===== src/rtl/game_state_ctrl.sv =====
// Endless-runner game state controller: IDLE/RUN/DEAD sequencing, score,
// high score, scroll-speed ramp and scene restart pulse.
//
// state   | meaning
// --------+-----------------------------------------------------------
// IDLE 00 | waiting for first jump edge, scene frozen
// RUN  01 | scrolling, score counting, collision ends the run
// DEAD 10 | scene frozen, hold timer must expire before a restart
module game_state_ctrl #(
  parameter int DX_INIT   = 4,
  parameter int DX_MAX    = 16,
  parameter int SCORE_DIV = 6,
  parameter int RAMP_PTS  = 100,
  parameter int DEAD_HOLD = 30
) (
  input  logic        clk,
  input  logic        rst_n,
  input  logic        frameTick,
  input  logic        jumpBtn,
  input  logic        collision,
  output logic [1:0]  gameState,
  output logic [5:0]  scrollDx,
  output logic [13:0] score,
  output logic [13:0] hiScore,
  output logic        restart
);

  typedef enum logic [1:0] {
    ST_IDLE = 2'b00,
    ST_RUN  = 2'b01,
    ST_DEAD = 2'b10
  } state_t;

  localparam int FW = $clog2(SCORE_DIV + 1);
  localparam int RW = $clog2(RAMP_PTS + 1);
  localparam int HW = $clog2(DEAD_HOLD + 1);
  localparam logic [13:0] SCORE_MAX = 14'd9999;

  state_t        state_q, state_d;
  logic [FW-1:0] frame_q, frame_d;
  logic [RW-1:0] ramp_q, ramp_d;
  logic [HW-1:0] hold_q, hold_d;
  logic [13:0]   score_q, score_d;
  logic [13:0]   hi_q, hi_d;
  logic [5:0]    dx_q, dx_d;
  logic          restart_q, restart_d;
  logic          btn_prev;
  logic          jump_edge;

  // Button history resets high so a button held through reset is not an edge.
  assign jump_edge = jumpBtn & ~btn_prev;

  // State and all output registers; reset overrides every other event.
  always_ff @(posedge clk) begin
    if (!rst_n) begin
      state_q   <= ST_IDLE;
      frame_q   <= '0;
      ramp_q    <= '0;
      hold_q    <= '0;
      score_q   <= '0;
      hi_q      <= '0;
      dx_q      <= '0;
      restart_q <= 1'b0;
      btn_prev  <= 1'b1;
    end else begin
      state_q   <= state_d;
      frame_q   <= frame_d;
      ramp_q    <= ramp_d;
      hold_q    <= hold_d;
      score_q   <= score_d;
      hi_q      <= hi_d;
      dx_q      <= dx_d;
      restart_q <= restart_d;
      btn_prev  <= jumpBtn;
    end
  end

  // Next-state and next-output logic.
  always_comb begin
    state_d   = state_q;
    frame_d   = frame_q;
    ramp_d    = ramp_q;
    hold_d    = hold_q;
    score_d   = score_q;
    hi_d      = hi_q;
    dx_d      = dx_q;
    restart_d = 1'b0;

    case (state_q)
      ST_IDLE: begin
        dx_d = '0;
        if (jump_edge) begin
          state_d   = ST_RUN;
          score_d   = '0;
          frame_d   = '0;
          ramp_d    = '0;
          dx_d      = 6'(DX_INIT);
          restart_d = 1'b1;
        end
      end

      ST_RUN: begin
        if (collision) begin
          state_d = ST_DEAD;
          dx_d    = '0;
          hold_d  = '0;
          if (score_q > hi_q) hi_d = score_q;
        end else if (frameTick) begin
          if (frame_q == FW'(SCORE_DIV - 1)) begin
            frame_d = '0;
            // Ramp counter tracks points since the last speed step, avoiding a
            // modulo of the score itself.
            if (score_q < SCORE_MAX) begin
              score_d = score_q + 14'd1;
              if (ramp_q == RW'(RAMP_PTS - 1)) begin
                ramp_d = '0;
                if (dx_q < 6'(DX_MAX)) dx_d = dx_q + 6'd1;
              end else begin
                ramp_d = ramp_q + RW'(1);
              end
            end
          end else begin
            frame_d = frame_q + FW'(1);
          end
        end
      end

      ST_DEAD: begin
        dx_d = '0;
        if (jump_edge && hold_q == HW'(DEAD_HOLD)) begin
          state_d   = ST_RUN;
          score_d   = '0;
          frame_d   = '0;
          ramp_d    = '0;
          dx_d      = 6'(DX_INIT);
          restart_d = 1'b1;
        end else if (frameTick && hold_q < HW'(DEAD_HOLD)) begin
          hold_d = hold_q + HW'(1);
        end
      end

      default: begin
        state_d = ST_IDLE;
        dx_d    = '0;
      end
    endcase
  end

  assign gameState = state_q;
  assign scrollDx  = dx_q;
  assign score     = score_q;
  assign hiScore   = hi_q;
  assign restart   = restart_q;

endmodule


===== config.mk =====
export PLATFORM = ihp-sg13g2
export DESIGN_NAME = game_state_ctrl
export DESIGN_NICKNAME = d
export VERILOG_FILES = /design/src/rtl/game_state_ctrl.sv
export SDC_FILE = /design/constraint.sdc
export NUM_CORES = 1
export LEC_CHECK = 0
export BUFFER_PORTS_ARGS = -buffer_cell sg13g2_buf_4
export CAP_MARGIN = 15
export CELL_PAD_IN_SITES_DETAIL_PLACEMENT = 0
export CELL_PAD_IN_SITES_GLOBAL_PLACEMENT = 1
export CORE_MARGIN = 22
export CORE_UTILIZATION = 50
export CTS_BUF_LIST = sg13g2_buf_8
export CTS_CLUSTER_SIZE = 6
export DETAILED_ROUTE_END_ITERATION = 12
export GPL_TIMING_DRIVEN = 0
export PLACE_DENSITY_LB_ADDON = 0.1
export SYNTH_ARGS = -nofsm -noshare
export SYNTH_HDL_FRONTEND = slang
export SYNTH_SLANG_ARGS = --single-unit

===== constraint.sdc =====
create_clock -name clk -period 3.65 [get_ports clk]
set_input_delay 0.73 -clock clk [delete_from_list [all_inputs] [get_ports clk]]
set_output_delay 0.73 -clock clk [all_outputs]
set_load 0.05 [all_outputs]

* Yosys cells after proc, flatten, opt, wreduce, memory -nomap -nowiden
Index checks and enable logic that the tools add are counted.
** Cells by class
- Equal/unequal tests :: 19
- Reductions and logical operators :: 11
- $lt $le $gt $ge :: 4
- Muxes and demuxes :: 41
- $add $sub $neg :: 5
- Bitwise operators :: 2
** Operators with widths (number)
- $mux W14 :: 6
- $mux W7 :: 7
- $pmux W14 S3 :: 1
- $mux W6 :: 6
- $mux W3 :: 7
- $pmux W7 S3 :: 1
- $ne A2 B2 Y1 const B :: 9
- $pmux W6 S3 :: 1
- $mux W5 :: 3
- $ne A3 B3 Y1 const B :: 5
- $add A14 B1 Y14 const B :: 1
- $gt A14 B14 Y1 :: 1
- $lt A14 B14 Y1 const B :: 1
- $pmux W5 S2 :: 1
- $reduce_and A5 Y1 :: 2
- $pmux W3 S3 :: 1
- $add A7 B1 Y7 const B :: 1
- $eq A7 B7 Y1 const B :: 1
- $reduce_and A7 Y1 :: 1
- $add A6 B1 Y6 const B :: 1
- $lt A6 B5 Y1 const B :: 1
- $mux W2 :: 3
- $pmux W2 S3 :: 1
- $reduce_and A3 Y1 :: 2
- 16 further kinds :: 18
** Word-level totals
- Word-level logic and storage cells :: 91
- Bits in registers :: 53
- Output and inout port bits :: 37

* Depth between registers and ports, before layout
Gate-level depths: netlist of the first run.
- Word-level depth :: 8
- Gate-level depth with buffers :: 9

* Worst setup path after synthesis of the first run
Ideal clock, no wire load.
- Path type :: input port to flip-flop
- Start point :: input jumpBtn
- End point :: register score_q[9], in the netlist score[9]
- Library setup time :: 126 ps
- Required time :: 3524 ps
- Buffers on the path :: 1
- Setup slack :: 1965 ps
- Stages on the path :: 7
- Arrival :: 1559 ps
- Cell sequence :: nand2b_1 nor2_1 a22oi_1 nor4_2 buf_8 nand4_1 a21oi_1
** Between the ends
- Longest elaborated chain between the ends :: 4
- Elaborated cells between the ends (all ways) :: 5
** Ends and longest elaborated chain
- start: declaration :: RTL line 19 : input logic jumpBtn,
- $and A1 B1 Y1 (*) :: RTL line 51 : assign jump_edge = jumpBtn & ~btn_prev;
- $logic_and A1 B1 Y1 :: RTL line 130 : if (jump_edge && hold_q == HW'(DEAD_HOLD)) begin
- $ne A2 B2 Y1 (no line)
- $reduce_and A7 Y1 (no line) (*)
- end signal: assignment :: RTL line 70 : score_q <= score_d;
- end: declaration :: RTL line 43 : logic [13:0] score_q, score_d;
Mark *: on every way between the ends. The rest lies on a longest branch, timed or not.
A chain may end at the register's enable or synchronous reset.

* Worst setup path in the final report of the first run
Ends and elaborated chain as after synthesis.

==> results.py, run 1 <==
metrics = {
    "status": {
        "status": "finished clean",
    },
    "sta": {
        "fin_crit_sh_pct": 56.4,
        "setup_viol": 0,
        "fmax_mhz": 486,
        "skew_ns": 0.00340,
        "rsz0062_at_grt": "false",
        "worstMarginPinSlew_ns": 0.327,
        "tns_ns": 0,
        "slew_headroom_pct": 87.0,
        "drv_fanout": 0,
        "fin_crit_ns": 2.06,
        "final-max-slew-violation-count": 0,
        "hold_viol": 0,
    },
    "setup_path": {
        "cp_num_buf_inv": 3,
        "crit_required_ns": 3.70,
        "crit_fanout": 8,
        "crit_family": "simple AND/OR/NAND/NOR gates",
        "critical_path.max_stage_delay_ns": 0.30,
        "startpoint_type": "input port",
        "critPathKind": "input port to flip-flop",
        "cp_slowest_cell": "nor4_2",
        "crit_path_end_kind": "flip-flop",
        "crit_chain": "buf_4, nand2b_1, nor2_1, a22oi_1, nor4_2, buf_8, buf_1, nand4_1, a21oi_1",
        "arrival_ns": 2.11,
    },
    "routing": {
        "vias_per_cell": 5.88,
        "ant_nets": 0,
        "drt-total-wl_um": 11600,
        "firstDrtPassIters": 4,
        "drc_errors": 0,
        "drtIter0Drc": 141,
        "wl_per_cell_um": 24.2,
        "num_vias": 2815,
    },
    "placement": {
        "gp_congestion": 0.503,
        "portBuffers": 41,
        "hpwl_um": 9140,
    },
    "die": {
        "nWellTaps": 0,
        "die_w_um": 150,
        "die_height_um": 150,
        "dieArea_um2": 22600,
        "pin_count": 42,
        "core_area_um2": 10800,
        "start_util_pct": 52.2,
        "rows": 27,
    },
    "synthesis": {
        "yosys_warnings": 1,
        "syn_inst": 358,
        "ys_ff_latch": 53,
        "synth_flop_cell": "dfrbpq_1",
        "synth_area_leader_cell": "dfrbpq_1",
        "synthTopCellsByArea": "dfrbpq_1 (46%), a21oi_1 (6.3%), mux2_1 (5.5%)",
        "syn_area_per_cell_um2": 15.8,
        "yosysUniqueCellTypes": 34,
        "syn_area_um2": 5650,
        "synth_top_area_share_pct": 46.0,
        "ys_seq_area_share_pct": 46.0,
    },
    "global_routing": {
        "metal3_usage_pct": 10.4,
        "grt_most_used_layer": "Metal2",
        "grt_use_metal4_pct": 0.377,
        "grt_pass1_vias": 2798,
        "grt_use_total_pct": 7.21,
        "grt_overflow": 0,
        "grt_pass1_wl_um": 18100,
        "antenna_found_initial": 0,
        "grt_max_degree": 9,
        "grtUsagemetal2_pct": 19.2,
    },
    "cells_and_area": {
        "layout_common_cells": "dfrbpq_1 (53), tiehi (53), buf_4 (43)",
        "synthToLayoutAreaGrowth_pct": 23.3,
        "nets": 483,
        "drive_gt1_share_pct": 13.8,
        "diodes": 0,
        "multiInputGateArea_um2": 2770,
        "ff_latch_area_um2": 2600,
        "fill_cells": 573,
    },
    "clock_tree": {
        "path_clk_slew_ns": 0.03,
        "tritoncts": "done",
        "cts_setup_buffers": 0,
        "cts_buffer_depth": 2,
        "cts_buffers": 9,
        "ctsHoldBuffers": 0,
        "htreeDepth": 3,
        "cts_root_buffer": "buf_8",
        "cts_sinks": 53,
        "clk_latency_ns": 0.17,
        "cts-resized-gates": 0,
    },
    "power": {
        "ir_drop_uv": 3590,
        "leakage_nw": 278,
        "power_mw": 1.17,
        "p_per_area_nw_per_um2": 168,
    },
    "min_path": {
        "worst_hold_path_type": "flip-flop to flip-flop",
    },
    "flow_run": {
        "drv_cap": 0,
    },
}
-- worst register-to-register path, stage by stage (launching register included) --
cell	delay (ns)
dfrbpq_1	0.21
buf_8	0.09
buf_1	0.14
or4_1	0.21
o21ai_1	0.14
a21oi_2	0.18
nor4_2	0.32
buf_8	0.16
buf_1	0.18
nand4_1	0.17
a21oi_1	0.10
-- metrics by stage --
| stage | area, um2 | utilization (%) | std cells | setup slack (ns) | hold slack (ns) |
|---|---|---|---|---|---|
| after global placement | 6620 | 61.2 | 451 | 1.63 | 0.279 |
| after global routing | 6970 | 64.3 | 479 | 1.48 | 0.312 |
| after CTS | 6970 | 64.3 | 479 | 1.59 | 0.293 |
| after floorplan | 6030 | - | 410 | 1.97 | 0.262 |
| after detailed placement | 6740 | 62.2 | 467 | 1.41 | 0.286 |
| final | 6970 | 64.3 | 479 | 1.59 | 0.294 |
-- state kept, by name, summed over array words and instances (netlist names) --
signal,flops
frame_q,3
gameState,2
hiScore,14
ramp_q,7
hold_q,5
btn_prev,1
scrollDx,6
score,14
restart,1
-- power breakdown --
group          internal (mW)  switching [mW]  total, mW
Clock                  0.184           0.147      0.331
Sequential             0.788         0.00160      0.790
Combinational         0.0154          0.0340     0.0494
-- cell usage after synthesis, types with 4 or more instances --
cell	number
inv_1	20
buf_1	6
nand2b_1	13
nand4_1	11
dfrbpq_1	53
and3_1	5
xnor2_1	8
a21oi_1	39
nand3b_1	10
mux2_1	17
and2_1	26
o21ai_1	25
nor4_1	7
nor2_1	36
nand2_1	18
nand3_1	8
nor2b_1	19
or4_1	4
-- cell families (layout without fill, tap and decap cells) --
group / count (synthesis) / count (layout) / synth area share, %
buffers and inverters: 34 / 103 / 4.95
and+or+nand+nor: 173 / 173 / 29.3
muxes: 17 / 17 / 5.46
DFF: 53 / 53 / 46.0
other: 1 / 53 / 0.128
AOI/OAI and AO/OA: 69 / 69 / 11.4
xor gates and xnor gates: 11 / 11 / 2.83
-- layer usage --
metal   wire length, um  share of wire, %  vias up
Metal5                0                 0        -
Metal4              604               5.2        0
Metal3             4850                42       90
Metal2             6130                53     1254
Metal1                -                 -     1471
-- area by class of cell --
| type | instances | area share, % |
|---|---|---|
| timing repair buffer | 57 | 10.2 |
| buffer | 14 | 2.45 |
| multi-input combinational | 270 | 39.7 |
| clock buffer | 9 | 3.05 |
| inverter | 20 | 1.56 |
| tie | 53 | 5.52 |
| clock inverter | 3 | 0.234 |
| sequential | 53 | 37.3 |
-- final timing paths --
kind / start / endpoint / slack, ns / cells past startpoint
setup / recovery: jumpBtn / score[9] / 1.59 / 9
hold / removal: hold_q[4] / hold_q[4] / 0.29 / 2
setup reg to reg: score[6] / score[9] / 1.63 / 10
hold reg to reg: hold_q[4] / hold_q[4] / 0.29 / 2
(Power assumes the default switching activity.)
==> inputs of run 2 (changes only) <==
Settings changed: CORE_UTILIZATION 50 to 43.
Clock period 3.65 ns to 1.8 ns, I/O delays scaled along.
==> results.py, run 2 (same netlist as run 1, synthesis figures left out) <==
metrics = {
    "clock_tree": {
        "htreeDepth": 3,
        "ctsHoldBuffers": 0,
        "cts_root_buffer": "buf_8",
        "cts_buffers": 9,
        "path_clk_slew_ns": 0.03,
        "cts_buffer_depth": 2,
        "tritoncts": "done",
        "cts_sinks": 53,
        "clk_latency_ns": 0.18,
    },
    "flow_run": {
        "drv_cap": 0,
    },
    "setup_path": {
        "startpoint_type": "flip-flop",
        "rr_startpoint": "score[10]",
        "cp_slowest_cell": "dfrbpq_1",
        "arrival_ns": 1.73,
        "crit_path_end_kind": "flip-flop",
        "critical_path.max_stage_delay_ns": 0.22,
        "crit_top_cell": "buf_2",
        "critPathKind": "flip-flop to flip-flop",
        "startpoint": "score[10]",
        "crit_required_ns": 1.86,
        "crit_chain": "buf_1, nor2b_1, nor4_1, and3_1, a21o_1, nor4_2, buf_2, buf_2, mux2_1",
        "crit_fanout": 8,
    },
    "min_path": {
        "worst_hold_path_type": "flip-flop to flip-flop",
        "holdCritStartpoint": "hold_q[4]",
    },
    "cells_and_area": {
        "diodes": 0,
        "nets": 492,
        "final_util_pct": 54.3,
        "layout_common_cells": "dfrbpq_1 (53), tiehi (53), buf_4 (43)",
        "design_area_um2": 7040,
        "drive_gt1_share_pct": 14.1,
        "synthToLayoutAreaGrowth_pct": 24.6,
        "fill_cells": 762,
    },
    "global_routing": {
        "grt_overflow": 0,
        "grt_max_degree": 9,
        "grt_pass1_vias": 2815,
        "grt_use_total_pct": 6.54,
        "grt_pass1_wl_um": 18900,
        "antenna_found_initial": 0,
    },
    "routing": {
        "vias_per_cell": 5.62,
        "ant_nets": 0,
        "firstDrtPassIters": 4,
        "drc_errors": 0,
        "drt-total-wl_um": 11800,
        "num_vias": 2744,
        "wl_per_cell_um": 24.2,
        "drtIter0Drc": 155,
    },
    "sta": {
        "slew_headroom_pct": 87.7,
        "tns_ns": 0,
        "setup_viol": 0,
        "fin_crit_ns": 1.67,
        "worstMarginPinSlew_ns": 0.310,
        "fin_ws_ns": 0.133,
        "final-max-slew-violation-count": 0,
        "hold_viol": 0,
        "fin_crit_sh_pct": 92.6,
        "skew_ns": 0.00390,
        "fmax_mhz": 600,
        "drv_fanout": 0,
        "rsz0062_at_grt": "false",
    },
    "placement": {
        "hpwl_um": 9270,
        "gp_congestion": 0.512,
        "place_area_um2": 6740,
        "portBuffers": 41,
        "pre_cts_slack_ns": -0.180,
    },
    "power": {
        "power_mw": 2.37,
        "p_per_area_nw_per_um2": 337,
        "leakage_nw": 400,
        "ir_drop_uv": 4490,
    },
    "die": {
        "nWellTaps": 0,
        "die_height_um": 159,
        "rows": 30,
        "core_area_um2": 13000,
        "dieArea_um2": 25200,
        "die_w_um": 159,
        "pin_count": 42,
        "start_util_pct": 43.6,
    },
    "status": {
        "status": "finished clean",
    },
}
[run 2: area by class of cell]
| type | instances | area [um2] | area share [%] |
|---|---|---|---|
| tie | 53 | 385 | 5.47 |
| buffer | 14 | 171 | 2.42 |
| clock inverter | 3 | 16.3 | 0.232 |
| multi-input combinational | 270 | 2770 | 39.3 |
| inverter | 20 | 109 | 1.55 |
| clock buffer | 9 | 212 | 3.02 |
| sequential | 53 | 2600 | 36.9 |
| timing repair buffer | 66 | 782 | 11.1 |
[run 2: worst paths after layout]
check | end | slack, ns | cells past startpoint
setup / recovery | hiScore[10] | 0.13 | 9
hold / removal | hold_q[4] | 0.29 | 2
setup reg to reg | hiScore[10] | 0.13 | 9
hold reg to reg | hold_q[4] | 0.29 | 2
[run 2: worst max-delay path, delay by kind of cell, from the launching register on]
family	cells	cell delay, ns
muxes	1	0.19
AOI/OAI and AO/OA	1	0.12
DFF	1	0.22
and+or+nand+nor	4	0.52
buffers and inverters	3	0.50
[run 2: where the power goes]
part	internal (mW)	total, mW	switching [mW]
Sequential	1.60	1.60	0.00332
Combinational	0.0329	0.104	0.0705
Clock	0.373	0.669	0.295
[run 2: per-layer routing]
| metal | GRT usage [%] | routed length (um) | share of wire [%] | up-vias |
|---|---|---|---|---|
| Metal1 | - | - | - | 1486 |
| Metal2 | 17.2 | 6660 | 56 | 1219 |
| Metal3 | 9.69 | 4920 | 42 | 39 |
| Metal4 | 0.215 | 221 | 1.9 | 0 |
| Metal5 | 0 | 0 | 0 | - |
[run 2: repair_timing]
action	in CTS	in global routing
endpoints found under the setup margin	18	10
pin swaps	5	1
resized for setup	1	2
setup buffers	7	2
[run 2: through the flow]
stage	hold slack, ns	instances
final	0.289	488
after global placement	0.278	451
after CTS	0.298	486
after detailed placement	0.288	467
after global routing	0.307	488
after floorplan	0.262	410
==> inputs of run 3 (changes only) <==
Settings changed: BUFFER_PORTS_ARGS -buffer_cell sg13g2_buf_4 to default, CORE_UTILIZATION 43 to 50, DONT_BUFFER_PORTS from default to 1, SLEW_MARGIN from default to 20.
Clock period 1.8 ns to 2.04 ns, I/O delays scaled along.
==> results.py, run 3 (same netlist as run 1, synthesis figures left out) <==
metrics = {
    "status": {
        "status": "finished clean",
    },
    "cells_and_area": {
        "fill_cells": 606,
        "layout_commonest_cell": "tiehi",
        "multiInputGateArea_um2": 2770,
        "nets": 451,
        "diodes": 0,
        "drive_gt1_share_pct": 6.49,
        "design_area_um2": 6440,
        "synthToLayoutAreaGrowth_pct": 14.1,
        "layout_common_cells": "tiehi (53), dfrbpq_1 (50), a21oi_1 (39)",
        "ff_latch_area_um2": 2600,
    },
    "global_routing": {
        "grt_use_total_pct": 6.97,
        "grt_overflow": 0,
        "grt_pass1_wl_um": 17400,
        "grt_max_degree": 10,
        "grt_pass1_vias": 2654,
        "antenna_found_initial": 0,
    },
    "routing": {
        "wl_metal2_um": 5940,
        "firstDrtPassIters": 4,
        "ant_nets": 0,
        "drtIter0Drc": 96,
        "dr.max_layer_used": "Metal4",
        "route.metal4.wl_um": 557,
        "drc_errors": 0,
        "vias_per_cell": 5.99,
        "num_vias": 2676,
        "wl_metal3_um": 4710,
        "drt-total-wl_um": 11200,
        "wl_per_cell_um": 25.1,
    },
    "setup_path": {
        "critPathKind": "flip-flop to flip-flop",
        "critical_path.max_stage_delay_ns": 0.27,
        "crit_required_ns": 2.09,
        "cp_slowest_cell": "dfrbpq_2",
        "crit_top_cell": "buf_1",
        "crit_fanout": 8,
        "crit_chain": "nand2b_1, buf_4, buf_1, nor2_2, a22oi_1, nor4_2, buf_8, buf_1, nand4_1, a21oi_1",
        "startpoint_type": "flip-flop",
        "arrival_ns": 1.92,
        "crit_path_end_kind": "flip-flop",
    },
    "clock_tree": {
        "path_clk_slew_ns": 0.03,
        "tritoncts": "done",
        "cts_sinks": 53,
        "htreeDepth": 3,
        "cts_root_buffer": "buf_8",
        "cts_buffers": 9,
        "cts_buffer_depth": 2,
        "ctsHoldBuffers": 0,
        "clk_latency_ns": 0.18,
    },
    "placement": {
        "hpwl_um": 8890,
        "portBuffers": 0,
        "gp_congestion": 0.501,
        "pre_cts_slack_ns": -0.150,
        "place_area_um2": 6130,
    },
    "power": {
        "leakage_nw": 296,
        "p_int_mw": 1.76,
        "switching_power_mw": 0.310,
        "switching_share_pct": 15.0,
        "pwr-share-comb_pct": 3.6,
        "clkPwrFrac_pct": 27.8,
        "power_mw": 2.07,
        "p_per_area_nw_per_um2": 322,
        "ir_drop_uv": 3030,
        "pwr-share-seq_pct": 68.6,
    },
    "die": {
        "die_height_um": 150,
        "dieArea_um2": 22600,
        "start_util_pct": 52.2,
        "core_area_um2": 10800,
        "die_w_um": 150,
        "pin_count": 42,
        "nWellTaps": 0,
        "rows": 27,
    },
    "sta": {
        "slew_headroom_pct": 85.3,
        "skew_ns": 0.00462,
        "fin_crit_sh_pct": 92.1,
        "fin_crit_ns": 1.88,
        "fin_ws_ns": 0.161,
        "setup_viol": 0,
        "fmax_mhz": 532,
        "hold_viol": 0,
        "final-max-slew-violation-count": 0,
        "rsz0062_at_grt": "false",
        "drv_fanout": 0,
        "worstMarginPinSlew_ns": 0.368,
    },
    "min_path": {
        "worst_hold_path_type": "flip-flop to flip-flop",
    },
    "flow_run": {
        "drv_cap": 0,
    },
}
[run 3: changes by cell type in the layout (fill, tap and decap cells not counted)]
cell | previous run | this run
dfrbpq_2 | 0 | 3
buf_2 | 6 | 3
buf_4 | 43 | 2
nor2b_2 | 0 | 1
buf_1 | 28 | 31
dfrbpq_1 | 53 | 50
nor2b_1 | 19 | 18
[run 3: layout make-up]
type                    instances  area share (%)
flip-flops and latches         53            40.4
multi-input cells             270            43.0
plain buffers                  14            2.65
clock inverters                 3           0.253
repair buffers                 25            2.82
tie cells                      53            5.97
clock buffers                   9            3.29
inverters                      20            1.69
[run 3: repair_timing]
item                       in CTS  in global routing
gates resized for setup         4                  0
setup endpoints to repair      18                 12
gates cloned                    0                  0
setup buffers                   2                  9
pin swaps                       2                  3
[run 3: layer usage]
layer	up-vias	track usage (%)
Metal4	0	0.922
Metal5	-	0
Metal1	1406	-
Metal2	1202	17.8
Metal3	68	10.2
[run 3: path summary, 6_finish.rpt]
kind,start,endpoint,slack (ns),cells after the start
worst max-delay path,gameState[1],score[9],0.16,10
worst min-delay path,hold_q[4],hold_q[4],0.28,2
worst max register to register,gameState[1],score[9],0.16,10
worst min register to register,hold_q[4],hold_q[4],0.28,2
[run 3: power groups by stage]
stage	Combinational [mW]	Sequential, mW	Clock, mW
floorplan	0.0491	1.43	0
global placement	0.0652	1.43	0
detailed placement	0.0714	1.43	0
CTS	0.0721	1.42	0.593
global route	0.0846	1.42	0.633
finish	0.0743	1.42	0.577
[run 3: critical path: cells and delay by family, from the launching register on]
family,cells,cell delay [ns]
flip-flops,1,0.27
AO/OA/AOI/OAI,2,0.26
buffers and inverters,4,0.56
AND/OR/NAND/NOR,4,0.67
[run 3: stage by stage]
stage / setup TNS, ns / util [%] / hold slack [ns] / cells
after global placement: 0 / 55.7 / 0.278 / 410
after detailed placement: -1.76 / 56.6 / 0.277 / 424
after CTS: 0 / 58.9 / 0.285 / 438
final: 0 / 59.5 / 0.283 / 447
after floorplan: 0 / - / 0.262 / 410
after global routing: 0 / 59.5 / 0.304 / 447
